## src/rtl/learn_note_feeder_pkg.sv

```systemverilog
// Shared types and constants for the learn-mode note feeder: FSM encoding,
// ROM word layout and default geometry.
package learn_note_feeder_pkg;

  localparam int unsigned OFFS_W_DEF = 8;
  localparam int unsigned SEL_W_DEF  = 2;
  localparam int unsigned NOTE_W     = 10;
  localparam int unsigned END_BIT    = 10;
  localparam int unsigned ROM_W      = END_BIT + 1;

  typedef enum logic [2:0] {
    ST_IDLE    = 3'd0,
    ST_LOAD    = 3'd1,
    ST_CHECK   = 3'd2,
    ST_PRESENT = 3'd3,
    ST_DONE    = 3'd4
  } state_e;

  // Bit 10 flags end-of-song; the low bits are {8 one-hot buttons, 2-bit octave}.
  typedef struct packed {
    logic              end_mark;
    logic [NOTE_W-1:0] note;
  } rom_word_t;

endpackage

```

## src/rtl/learn_note_feeder_if.sv

```systemverilog
// Bundle between the note feeder, its song ROM and the learn-mode consumer.
interface learn_note_feeder_if
  import learn_note_feeder_pkg::*;
#(
  parameter int unsigned OFFS_W = OFFS_W_DEF,
  parameter int unsigned SEL_W  = SEL_W_DEF
);

  logic                    start;
  logic [SEL_W-1:0]        song_sel;
  logic                    read_en;
  logic [SEL_W+OFFS_W-1:0] rom_addr;
  rom_word_t               rom_data;
  logic [NOTE_W-1:0]       data_out;
  logic                    note_valid;
  logic                    song_done;
  logic [OFFS_W-1:0]       note_index;

  modport master (
    output start, song_sel, read_en, rom_data,
    input  rom_addr, data_out, note_valid, song_done, note_index
  );

  modport slave (
    input  start, song_sel, read_en, rom_data,
    output rom_addr, data_out, note_valid, song_done, note_index
  );

endinterface

```

## src/rtl/learn_note_feeder.sv

```systemverilog
// Walks one song in a synchronous ROM, presenting each note until the
// consumer acknowledges it; stops at the end marker or at the last slot.
module learn_note_feeder
  import learn_note_feeder_pkg::*;
#(
  parameter int unsigned OFFS_W = OFFS_W_DEF,
  parameter int unsigned SEL_W  = SEL_W_DEF
) (
  input  logic              clk,
  input  logic              rst_n,
  learn_note_feeder_if.slave bus
);

  localparam logic [OFFS_W-1:0] OFFS_MAX = {OFFS_W{1'b1}};

  state_e             state_q, state_d;
  logic [SEL_W-1:0]   song_q, song_d;
  logic [OFFS_W-1:0]  offset_q, offset_d;
  logic [NOTE_W-1:0]  data_q, data_d;
  logic [OFFS_W-1:0]  index_q, index_d;
  logic               valid_q, valid_d;
  logic               done_q, done_d;

  always_ff @(posedge clk or negedge rst_n) begin
    if (!rst_n) begin
      state_q  <= ST_IDLE;
      song_q   <= '0;
      offset_q <= '0;
      data_q   <= '0;
      index_q  <= '0;
      valid_q  <= 1'b0;
      done_q   <= 1'b0;
    end else begin
      state_q  <= state_d;
      song_q   <= song_d;
      offset_q <= offset_d;
      data_q   <= data_d;
      index_q  <= index_d;
      valid_q  <= valid_d;
      done_q   <= done_d;
    end
  end

  // start overrides every state, including a pending acknowledge.
  always_comb begin
    state_d  = state_q;
    song_d   = song_q;
    offset_d = offset_q;
    data_d   = data_q;
    index_d  = index_q;
    valid_d  = valid_q;
    done_d   = done_q;

    if (bus.start) begin
      state_d  = ST_LOAD;
      song_d   = bus.song_sel;
      offset_d = '0;
      valid_d  = 1'b0;
      done_d   = 1'b0;
    end else begin
      unique case (state_q)
        ST_LOAD: state_d = ST_CHECK;
        ST_CHECK: begin
          if (bus.rom_data.end_mark) begin
            state_d = ST_DONE;
            done_d  = 1'b1;
          end else begin
            data_d  = bus.rom_data.note;
            index_d = offset_q;
            valid_d = 1'b1;
            state_d = ST_PRESENT;
          end
        end
        ST_PRESENT: begin
          if (bus.read_en) begin
            valid_d = 1'b0;
            // The last slot ends the song rather than spilling into the next one.
            if (offset_q == OFFS_MAX) begin
              state_d = ST_DONE;
              done_d  = 1'b1;
            end else begin
              offset_d = offset_q + OFFS_W'(1);
              state_d  = ST_LOAD;
            end
          end
        end
        ST_IDLE, ST_DONE: state_d = state_q;
        default: state_d = ST_IDLE;
      endcase
    end
  end

  assign bus.rom_addr   = {song_q, offset_q};
  assign bus.data_out   = data_q;
  assign bus.note_valid = valid_q;
  assign bus.song_done  = done_q;
  assign bus.note_index = index_q;

endmodule

```

## src/flat_wrapper.sv

```systemverilog
// flat-port wrapper written by rule: the top's interface ports become plain ports
module learn_note_feeder_flat import learn_note_feeder_pkg::*;
#(
  parameter int unsigned OFFS_W = OFFS_W_DEF,
  parameter int unsigned SEL_W  = SEL_W_DEF
)
  (clk, rst_n, bus_start, bus_song_sel, bus_read_en, bus_rom_data, bus_rom_addr, bus_data_out, bus_note_valid, bus_song_done, bus_note_index);
  learn_note_feeder_if #(.OFFS_W(OFFS_W), .SEL_W(SEL_W)) bus_i ();
  input  logic clk;
  input  logic rst_n;
  input wire logic [$bits(bus_i.start)-1:0] bus_start;
  input wire logic [$bits(bus_i.song_sel)-1:0] bus_song_sel;
  input wire logic [$bits(bus_i.read_en)-1:0] bus_read_en;
  input wire logic [$bits(bus_i.rom_data)-1:0] bus_rom_data;
  output wire logic [$bits(bus_i.rom_addr)-1:0] bus_rom_addr;
  output wire logic [$bits(bus_i.data_out)-1:0] bus_data_out;
  output wire logic [$bits(bus_i.note_valid)-1:0] bus_note_valid;
  output wire logic [$bits(bus_i.song_done)-1:0] bus_song_done;
  output wire logic [$bits(bus_i.note_index)-1:0] bus_note_index;
  assign bus_i.start = bus_start;
  assign bus_i.song_sel = bus_song_sel;
  assign bus_i.read_en = bus_read_en;
  assign bus_i.rom_data = bus_rom_data;
  assign bus_rom_addr = bus_i.rom_addr;
  assign bus_data_out = bus_i.data_out;
  assign bus_note_valid = bus_i.note_valid;
  assign bus_song_done = bus_i.song_done;
  assign bus_note_index = bus_i.note_index;
  learn_note_feeder #(.OFFS_W(OFFS_W), .SEL_W(SEL_W)) u_core (.clk(clk), .rst_n(rst_n), .bus(bus_i));
endmodule
```

## config.mk

```make
export PLATFORM = ihp-sg13g2
export DESIGN_NAME = learn_note_feeder_flat
export DESIGN_NICKNAME = d
export VERILOG_FILES = /design/src/rtl/learn_note_feeder_pkg.sv /design/src/rtl/learn_note_feeder_if.sv /design/src/rtl/learn_note_feeder.sv /design/src/flat_wrapper.sv
export SDC_FILE = /design/constraint.sdc
export NUM_CORES = 1
export LEC_CHECK = 0
export ABC_AREA = 0
export ABC_CLOCK_PERIOD_IN_PS = 950
export BUFFER_PORTS_ARGS = -buffer_cell sg13g2_buf_2
export CORE_MARGIN = 24
export CORE_UTILIZATION = 47
export CTS_CLUSTER_SIZE = 6
export DETAILED_ROUTE_END_ITERATION = 6
export HOLD_SLACK_MARGIN = 0.15
export PLACE_DENSITY = 0.77
export SLEW_MARGIN = 30
export SYNTH_ARGS = -nofsm -noshare
export SYNTH_HDL_FRONTEND = slang
export SYNTH_SLANG_ARGS = --single-unit
```

## constraint.sdc

```tcl
create_clock -name clk -period 0.95 [get_ports clk]
set_input_delay 0.095 -clock clk [delete_from_list [all_inputs] [get_ports clk]]
set_output_delay 0.095 -clock clk [all_outputs]
set_load 0.02 [all_outputs]
```

; Word level (Yosys, flattened, before mapping)
; Cells that the tools add are included.
[op_classes]
n_eq_ne = 11
n_addsub = 1
muxes = 18
reduce_logical = 10
n_bitwise = 2
[ops]
columns = cell, count
row1 = 2-to-1 mux 8 bit, 4
row2 = 2-to-1 mux 3 bit, 4
row3 = one-hot mux 3 bit (4 select lines), 1
row4 = "!= test 3 bit, second input constant", 3
row5 = AND reduction 3 bit, 3
row6 = "adder 8 x 1 -> 8 bit, second input constant", 1
row7 = "equality test 8 bit, second input constant", 1
row8 = 2-to-1 mux 1 bit, 7
row9 = "equality test 3 x 2 -> 1 bit, second input constant", 2
row10 = "!= test 2 bit, second input constant", 2
row11 = one-hot mux 1 bit (2 select lines), 2
row12 = AND reduction 4 bit, 1
row13 = nonzero test 2 bit, 2
row14 = "equality test 3 x 1 -> 1 bit, second input constant", 1
row15 = "equality test 3 bit, second input constant", 1
row16 = logical NOT 3 bit, 1
row17 = "!= test 3 x 2 -> 1 bit, second input constant", 1
row18 = nonzero test 3 bit, 1
row19 = inverter 1 bit, 2
row20 = AND reduction 2 bit, 1
row21 = OR reduction 2 bit, 1
[word_totals]
out_inout_bits = 30
elab_cells = 49
input_bits = 17
ff_bits = 33

; Longest topological paths before layout
; Gate-level depths: netlist (run 1).
[depth]
ltp_word = 5
depth_mapped = 7
depth_no_buf = 4

; Least setup slack after synthesis (run 1)
; OpenSTA, ideal clock, no wires.
[synth_timing]
path_type = flip-flop to flip-flop
startpoint = reg u_core.offset_q[3]
endpoint = reg u_core.offset_q[5]
t_required_ns = 0.828
arrival_ns = 0.875
synth_period_minus_slack_ns = 0.996
setup_time_ns = 0.122
setup_slack_ns = -0.046
n_path_buf = 0
path_stages_with_launch = 5
path_cell_list = dfrbpq_1 nand4_1 nor3_1 and3_1 mux2_1
[synth_between]
elab_chain_cells = 5
elab_cells_between_ends = 8
classes_between = add/sub: 1 / eq/ne: 2 / mux: 4 / reduce/logical: 1
[synth_lines]
columns = element, line_no
row1 = from (decl), learn_note_feeder.sv:18  ; logic [OFFS_W-1:0] offset_q, offset_d;
row2 = from (signal assigned), learn_note_feeder.sv:36  ; offset_q <= offset_d;
row3 = adder 8 x 1 -> 8 bit, learn_note_feeder.sv:82  ; offset_d = offset_q + OFFS_W'(1);
row4 = 2-to-1 mux 8 bit, learn_note_feeder.sv:78  ; if (offset_q == OFFS_MAX) begin
row5 = 2-to-1 mux 8 bit, learn_note_feeder.sv:75  ; if (bus.read_en) begin
row6 = 2-to-1 mux 8 bit, learn_note_feeder.sv:61  ; unique case (state_q)
row7 = 2-to-1 mux 8 bit, learn_note_feeder.sv:54  ; if (bus.start) begin
; Parallel ways exist; a longest one is shown, timed or not. The select of a mux whose other input is x is not followed.
; A chain may end at the register's enable or synchronous reset.

; Final worst setup path (run 1)
[layout_timing]
startpoint = reg u_core.offset_q[2]
endpoint = reg u_core.done_q, in the netlist u_core.bus.song_done
[layout_between]
elab_chain_cells = 3
[layout_lines]
columns = element, line_no
row1 = equality test 8 bit, learn_note_feeder.sv:78
row2 = != test 3 x 2 -> 1 bit (no line), --
row3 = AND reduction 4 bit (no line), --
row4 = to (signal assigned), learn_note_feeder.sv:40  ; done_q <= done_d;
row5 = to (decl), learn_note_feeder.sv:22  ; logic done_q, done_d;
; Every way passes these cells.

==> results of run 1 <==
-- stage by stage --
step,setup slack [ps],util
finish,-43.32,0.6855
global route,-110.8,0.6855
CTS,-20.01,0.6702
detailed placement,-17.59,0.5959
global placement,34.33,0.5959
floorplan,10.77,-
-- worst reg2reg max path, stage by stage, from the launching register on --
cell and delay [ps]:
dfrbpq_2 210, nand4_1 190, or2_1 210, a221oi_1 170
nand2b_1 100
-- Yosys cell counts (2+ instances only) --
library cell and count:
buf_8 3, nand2b_1 6, nor3_1 6, nand3_1 4, nand4_1 2, o21ai_1 5, and3_1 2, nor4_1 2
mux2_1 23, nor2_2 2, nand2_1 6, nor2_1 11, inv_1 4, a22oi_1 2, dfrbpq_1 33, nor2b_1 6
-- routing by layer --
metal | wire (um) | track usage
Metal2 | 3039 | 0.1332
Metal3 | 2817 | 0.08806
Metal4 | 114 | 0
Metal5 | 0 | 0
-- sequential cells by signal, indices dropped and copies added, names as in the netlist --
name,cells
u_core.bus.note_valid,1
u_core.state_q,3
u_core.bus.song_done,1
u_core.song_q,2
u_core.bus.note_index,8
u_core.bus.data_out,10
u_core.offset_q,8
-- report_power, final --
group | total [uW] | internal [uW] | switching, uW
clock network | 721 | 369 | 352
logic | 451 | 228 | 223
registers | 2130 | 2080 | 51.1
total | 3300 | 2680 | 626
-- cell type report --
class                      instances  share of cell area
sequential                        33              0.4359
multi-input combinational         85              0.2741
timing repair buffer              89              0.2391
clock buffer                       9             0.03499
clock inverter                     7             0.01020
inverter                           4            0.005831
-- kinds of logic (layout without fill, tap and decap cells) --
kind of cell,count (synthesis),in the layout
AO/OA/AOI/OAI,10,10
buffers and inverters,9,109
flip-flops,33,33
multiplexers,23,23
AND/OR/NAND/NOR,52,52
-- what timing repair did --
item | in CTS | in global routing
pin swaps | 3 | 10
endpoints found under the hold margin | 16 | 0
setup endpoints to repair | 4 | 25
hold buffers | 14 | 0
setup buffers | 0 | 5
gates resized for setup | 1 | 7
-- worst min path at each step --
stage | startpoint | endpoint | slack, ps | cells past startpoint
after floorplan | rst_n | u_core.bus.data_out[0]$_DFFE_PN0P_ | 190 | 0
after global placement | u_core.bus.note_index[5]$_DFFE_PN0P_ | u_core.bus.note_index[5]$_DFFE_PN0P_ | 270 | 2
after detailed placement | u_core.bus.note_index[5]$_DFFE_PN0P_ | u_core.bus.note_index[5]$_DFFE_PN0P_ | 290 | 2
after CTS | bus_start | u_core.state_q[2]$_DFFE_PN0P_ | 160 | 5
after global routing | bus_read_en | u_core.state_q[1]$_DFFE_PN0P_ | 160 | 4
final | bus_start | u_core.state_q[2]$_DFFE_PN0P_ | 160 | 5
-- cells in the final DEF, fill, tap and decap left out, drive strengths merged --
master       instances
buf                 84
a21oi                1
a221oi               1
inv                 11
a22oi                2
o21ai                5
nand2b               7
nand3b               1
nor2b                6
dlygate4sd3         14
nor3                 6
mux2                23
nand2                7
nor4                 2
and2                 1
nand4                2
nand3                4
and3                 2
nor2                13
or2                  1
dfrbpq              33
a21o                 1
==> qor.txt, run 1 <==
reg-to-reg critical path startpoint: u_core.offset_q[2]$_DFFE_PN0P_
mux share of post-synthesis cell area: 0.1533
XOR/XNOR share of the synthesized area: 0
Compound-Gate Fraction of Synth Area: 0.03797
Die Wd: 124.1 um
Final GP Congestion: 0.5461
max-slew violation count: 0
first-pass GRT wire length: 9.115 mm
# diodes: 0
Final Non-Filler Cells: 227
reg-to-reg endpoint: u_core.bus.song_done$_DFFE_PN0P_
Worst Hold Class: in -> reg
measured slew at the worst slew-check pin: 248.2 ps
f_max: 1007 MHz
Avg WL per Cell: 26.30 um
Detailed Route Iter0 Violations: 94
critical path class: reg -> reg
start point of the critical path: u_core.offset_q[2]$_DFFE_PN0P_
initial antenna violation count: 0
worst reg-to-reg setup slack: -40 ps
crit-path max cell delay: 210 ps
critical path depth: 4
Via density: 5.709
largest area contributor in the synthesized netlist: dfrbpq_1
CTS Buf Count: 9
WP data arrival: 1100 ps
Total Power: 3303 uW
Buf+Inv Stages, Crit Path: 0
CP required: 1060 ps
setup ws final: -43.32 ps
# port buffers: 46
fin crit period: 993.3 ps
cell area after layout: 3734 um^2
area of the multi-input gates: 1023 um^2
critical path's top delay family: simple AND/OR/NAND/NOR gates
CP Launch Type: register
syn_nets: 144
placed insts: 192
Seq/Total Area, Yosys: 0.5940
final hold slack: 161.7 ps
Worst R2R Path Depth: 4
Cells after Synth: 127
failing checks: setup timing
Layout Nets: 239
simple-gate portion of the synthesized area: 0.1727
syn_area_per_cell: 21.43 um^2
Initial Utilization: 0.4997
Worst Setup End Kind: register
synthesized cell area: 2722 um^2
core box area: 5447 um^2
H-Tree Depth: 3
Residual DRC: 0
Syn. warnings: 1
CTS root buf: buf_4
Fillers: 256
Antenna Nets Post-Route: 0
final setup fails: 5
share of the synthesized area in the top cell type: 0.5940
CP cell instances: nand4_1 -> or2_1 -> a221oi_1 -> nand2b_1
Synth-to-Final Area Change: 37.20%
# Taps: 0
pin count of the biggest net entering global routing: 9
period utilization: 1.046
dpl cell area: 3246 um^2
TNS Setup: -128.3 ps
post-synthesis register bit count: 33
max-fanout violation count: 0
RSZ-0062 raised after global routing: yes
clock latency on the worst-skew pair: 220 ps
CTS tree: done
Slowest cell on crit path: dfrbpq_2
Total Routing Usage GR: 0.05405
largest family of logic cells by synthesized area: simple AND/OR/NAND/NOR gates
DPL Wire Length: 4.419 mm
end of the critical path: u_core.bus.song_done$_DFFE_PN0P_
Hold Vio Cnt, Final: 0
slew margin rel.: 0.9010
DIE AREA: 15400 um^2
final setup skew: 7.299 ps
synth top area cells: dfrbpq_1 (59%), mux2_1 (15%), nor2_1 (2.9%)
vias: 1296
clock-pin slew on the worst setup and hold paths: 40 ps
status: complete, but fails checks
CTS Sinks: 33
register area: 1628 um^2
layout cell share with drive strength beyond 1: 0.3304
DRT Pass-1 Iters: 4
I/O pins: 47
vias in the first global route: 1338
remaining global-route overflow: 0
Die Y: 124.1 um
Worst Path Max Fanout: 5
leakage: 0.1324 uW
CTS max path bufs: 2
peak supply drop: 0.004856 V
max cap viols: 0
Cell Pwr Density: 884.7 nW/um^2
distinct cell type count of the synthesized netlist: 26
most common flop cell mapped by yosys: dfrbpq_1
routed wire length: 5.971 mm
Rows: 19
Power figures use the tool's default switching activity.
==> inputs of run 2 (changes only) <==
Settings changed: CORE_MARGIN 24 to unset, SKIP_CTS_REPAIR_TIMING set to 1.
==> run 2 against run 1 <==
Net effect: the run now ends clean; sequential power about the same; hold slack better by 13 ps; first-iteration DRC count down 5.3%; routed wire length down 4.5%; flip-flop and latch count unchanged; setup slack better by 57 ps; register-to-register slack better by 60 ps.
==> qor.txt, run 2 (synthesis gave the netlist of run 1 again) <==
clock-pin slew on the worst setup and hold paths: 40 ps
I/O pins: 47
Final GP Congestion: 0.4896
pin count of the biggest net entering global routing: 9
Die Y: 111.1 um
layout cell share with drive strength beyond 1: 0.3247
CTS Sinks: 33
commonest cells after routing, fill and taps aside: buf_2 (47), buf_1 (26), dfrbpq_1 (25)
DRT Pass-1 Iters: 4
CP required: 1050 ps
remaining global-route overflow: 0
Total Routing Usage GR: 0.06153
# Taps: 0
period utilization: 0.9860
first-pass GRT wire length: 8.229 mm
Total Power: 3291 uW
final setup fails: 0
vias: 1260
CTS Buf Count: 9
Layout Nets: 243
most common cell after layout, fill and taps aside: buf_2
DIE AREA: 12340 um^2
DPL Wire Length: 4.315 mm
initial antenna violation count: 0
Avg WL per Cell: 24.69 um
CTS tree: done
clock latency on the worst-skew pair: 220 ps
Worst Setup End Kind: register
CTS root buf: buf_4
fin crit period: 936.7 ps
Final Non-Filler Cells: 231
Detailed Route Iter0 Violations: 89
peak supply drop: 0.004527 V
Initial Utilization: 0.5028
Rows: 19
placed insts: 194
CP Launch Type: register
H-Tree Depth: 3
core box area: 5412 um^2
leakage: 0.1296 uW
# diodes: 0
Die Wd: 111.1 um
WP data arrival: 1040 ps
vias in the first global route: 1273
CTS max path bufs: 2
Hold Vio Cnt, Final: 0
# port buffers: 46
Antenna Nets Post-Route: 0
max-fanout violation count: 0
f_max: 1068 MHz
routed wire length: 5.704 mm
Via density: 5.455
RSZ-0062 raised after global routing: yes
final hold slack: 174.8 ps
critical path class: reg -> reg
measured slew at the worst slew-check pin: 240.1 ps
Cell Pwr Density: 872.5 nW/um^2
Residual DRC: 0
status: finished, final reports clean
max cap viols: 0
final setup skew: 4.058 ps
Worst Path Max Fanout: 4
max-slew violation count: 0
Worst Hold Class: in -> reg
slew margin rel.: 0.9043
Synth-to-Final Area Change: 38.60%
max FFs per register: 10
==> run 2: final timing paths <==
kind	startpoint	endpoint	slack, ps	cells past startpoint
max	u_core.offset_q[1]$_DFFE_PN0P_	u_core.bus.song_done$_DFFE_PN0P_	10	4
min	bus_read_en	u_core.state_q[0]$_DFFE_PN0P_	170	4
max reg2reg	u_core.offset_q[1]$_DFFE_PN0P_	u_core.bus.song_done$_DFFE_PN0P_	10	4
min reg2reg	u_core.bus.note_index[5]$_DFFE_PN0P_	u_core.bus.note_index[5]$_DFFE_PN0P_	290	2
max in group asynchronous	rst_n	u_core.state_q[1]$_DFFE_PN0P_	160	3
min in group asynchronous	rst_n	u_core.offset_q[7]$_DFFE_PN0P_	480	2
==> run 2: metrics by stage <==
stage          setup WS (ps)  area [um^2]    util  TNS, ps
2_1_floorplan          10.77         2729       -        0
3_3_place_gp           19.07         3259  0.6021        0
3_5_place_dp          -32.31         3259  0.6021   -61.87
4_1_cts               -49.22         3427  0.6333   -107.6
5_1_grt               -36.25         3772  0.6969   -111.7
6_report               13.33         3772  0.6969        0
==> run 2: per-layer routing <==
metal | vias to the layer above | GRT usage | routed length [um]
Metal1 | 674 | - | -
Metal3 | 17 | 0.09001 | 2288
Metal5 | - | 0 | 24
Metal4 | 3 | 0 | 59
Metal2 | 566 | 0.1660 | 3331
==> run 2: area by class of cell <==
type	count	area, um^2
fill	248	1640
clock buffer	9	130.6
timing repair buffer	93	934.4
inverter	4	21.77
clock inverter	7	38.10
sequential	33	1631
multi-input combinational	85	1016
==> run 2: worst max-delay path, stage by stage, from the launching register on <==
cell	delay, ps
dfrbpq_2	200
nand4_1	170
or2_1	190
a221oi_1	170
nand2b_1	90
==> run 2: power breakdown <==
group          internal, uW  switching, uW
Sequential             2080           56.2
Combinational           230            215
Clock                   369            340
==> inputs of run 3 (changes only) <==
Settings changed: ABC_AREA 0 to 1, PLACE_DENSITY 0.77 to 0.76.
==> run 3 against run 2 <==
Net effect: the flow now finishes with violations (setup timing); cell count grew 19%; setup slack lost 160 ps; area after synthesis up 5.9%; clock power about the same; final area is 11% higher; synthesized cell count rose by 23%; sequential power up 20%; critical endpoint is now u_core.state_q[2]$_DFFE_PN0P_; combinational power up 140%; sequential share of layout area down 4.4 points; critical path depth is 2 higher; hold slack better by 42 ps; clock skew grew 0.68 ps.
==> qor.txt, run 3 <==
status: complete, but fails checks
failing checks: setup timing
Die Y: 113.3 um
Worst Path Max Fanout: 4
Cell Pwr Density: 1042 nW/um^2
# port buffers: 46
syn_area_per_cell: 18.47 um^2
Seq/Total Area, Yosys: 0.5611
Hold Vio Cnt, Final: 0
commonest cells after routing, fill and taps aside: buf_2 (49), buf_1 (37), dfrbpq_1 (28)
CP cell instances: nand3_1 -> nor3_2 -> nand4_1 -> nand2_1 -> nand2_2 -> o21ai_1
leakage: 0.1419 uW
synth top area cells: dfrbpq_1 (56%), mux2_1 (10%), nand2_2 (6.8%)
max cap viols: 0
Worst Setup End Kind: register
# diodes: 0
Final GP Congestion: 0.4672
Die Wd: 113.3 um
period utilization: 1.150
I/O pins: 47
remaining global-route overflow: 0
Avg WL per Cell: 24.13 um
Slowest cell on crit path: dfrbpq_2
syn_nets: 173
register area: 1626 um^2
initial antenna violation count: 0
measured slew at the worst slew-check pin: 233.8 ps
area of the multi-input gates: 1141 um^2
Initial Utilization: 0.4901
pre-CTS setup slack: -116.6 ps
fin crit period: 1093 ps
leading post-synthesis cells by instance count: dfrbpq_1 (33), nand2_2 (18), mux2_1 (16), nor2_1 (16), inv_1 (13)
Worst Hold Class: in -> reg
CP Launch Type: register
final setup fails: 28
Total Routing Usage GR: 0.06833
Residual DRC: 0
crit-path max cell delay: 210 ps
final setup skew: 4.736 ps
vias: 1519
cell area after layout: 4186 um^2
CTS max path bufs: 2
RSZ-0062 raised after global routing: yes
placed insts: 235
clock-pin slew on the worst setup and hold paths: 40 ps
CTS root buf: buf_4
Syn. warnings: 1
layout cell share with drive strength beyond 1: 0.3964
slew margin rel.: 0.9067
TNS Setup: -2198 ps
max FFs per register: 10
CTS tree: done
DPL Wire Length: 4.991 mm
CTS Sinks: 33
f_max: 915.3 MHz
setup ws final: -142.5 ps
max-slew violation count: 0
CTS Buf Count: 9
Cells after Synth: 156
first-pass GRT wire length: 9.187 mm
Synth-to-Final Area Change: 45.28%
# Taps: 0
Final Non-Filler Cells: 275
DIE AREA: 12840 um^2
routed wire length: 6.635 mm
critical path class: reg -> reg
largest area contributor in the synthesized netlist: dfrbpq_1
CP required: 1040 ps
synthesized cell area: 2881 um^2
most common cell in the netlist: dfrbpq_1
share of the synthesized area in the top cell type: 0.5611
most common cell after layout, fill and taps aside: buf_2
Rows: 20
most common flop cell mapped by yosys: dfrbpq_1
DRT Pass-1 Iters: 4
dpl cell area: 3580 um^2
clock latency on the worst-skew pair: 220 ps
WP data arrival: 1180 ps
Antenna Nets Post-Route: 0
distinct cell type count of the synthesized netlist: 23
Fillers: 266
post-synthesis register bit count: 33
Detailed Route Iter0 Violations: 97
H-Tree Depth: 3
vias in the first global route: 1415
max-fanout violation count: 0
pin count of the biggest net entering global routing: 9
peak supply drop: 0.01190 V
Via density: 5.524
final hold slack: 216.5 ps
Layout Nets: 287
core box area: 5879 um^2
[run 3: per-stage QoR]
step	power, uW	utilization
2_1_floorplan	3083	-
3_3_place_gp	3511	0.6090
3_5_place_dp	3579	0.6090
4_1_cts	4290	0.6377
5_1_grt	4559	0.7120
6_report	4363	0.7120
[run 3: final cells by class]
| cell class | count | area share |
|---|---|---|
| timing repair buffer | 109 | 0.2748 |
| inverter | 16 | 0.02384 |
| multi-input combinational | 101 | 0.2726 |
| clock inverter | 7 | 0.009103 |
| sequential | 33 | 0.3884 |
| clock buffer | 9 | 0.03121 |
[run 3: kinds of logic after synthesis]
family,count (synthesis),share of synthesized area
and+or+nand+nor,72,0.2343
DFF,33,0.5611
buffers and inverters,22,0.06234
muxes,16,0.1008
AOI/OAI and AO/OA,13,0.04155
[run 3: critical path: cells and delay by family, from the launching register on]
kind               cells  cell delay, ps
AOI/OAI and AO/OA      1             100
DFF                    1             210
and+or+nand+nor        5             660
[run 3: routing by layer]
layer,wire length [um],vias up,global-route usage
Metal5,0,-,0
Metal4,313,0,0
Metal3,2753,66,0.1026
Metal2,3568,664,0.1802
Metal1,-,789,-
[run 3: path summary, 6_finish.rpt]
check                      depth (start not counted)                           endpoint                              start  slack [ps]
setup / recovery                                   6      u_core.state_q[2]$_DFFE_PN0P_     u_core.offset_q[1]$_DFFE_PN0P_        -140
hold / removal                                     5  u_core.bus.note_valid$_DFFE_PN0P_                   bus_rom_data[10]         220
setup reg to reg                                   6      u_core.state_q[2]$_DFFE_PN0P_     u_core.offset_q[1]$_DFFE_PN0P_        -140
hold reg to reg                                    2  u_core.bus.note_valid$_DFFE_PN0P_  u_core.bus.note_valid$_DFFE_PN0P_         300
max in group asynchronous                          3  u_core.bus.note_valid$_DFFE_PN0P_                              rst_n         180
min in group asynchronous                          2     u_core.offset_q[3]$_DFFE_PN0P_                              rst_n         460
[run 3: where the power goes]
group	total [uW]	internal (uW)	switching (uW)
Sequential	2560	2420	146
Clock	712	369	344
Combinational	1090	513	576
Total	4360	3300	1070
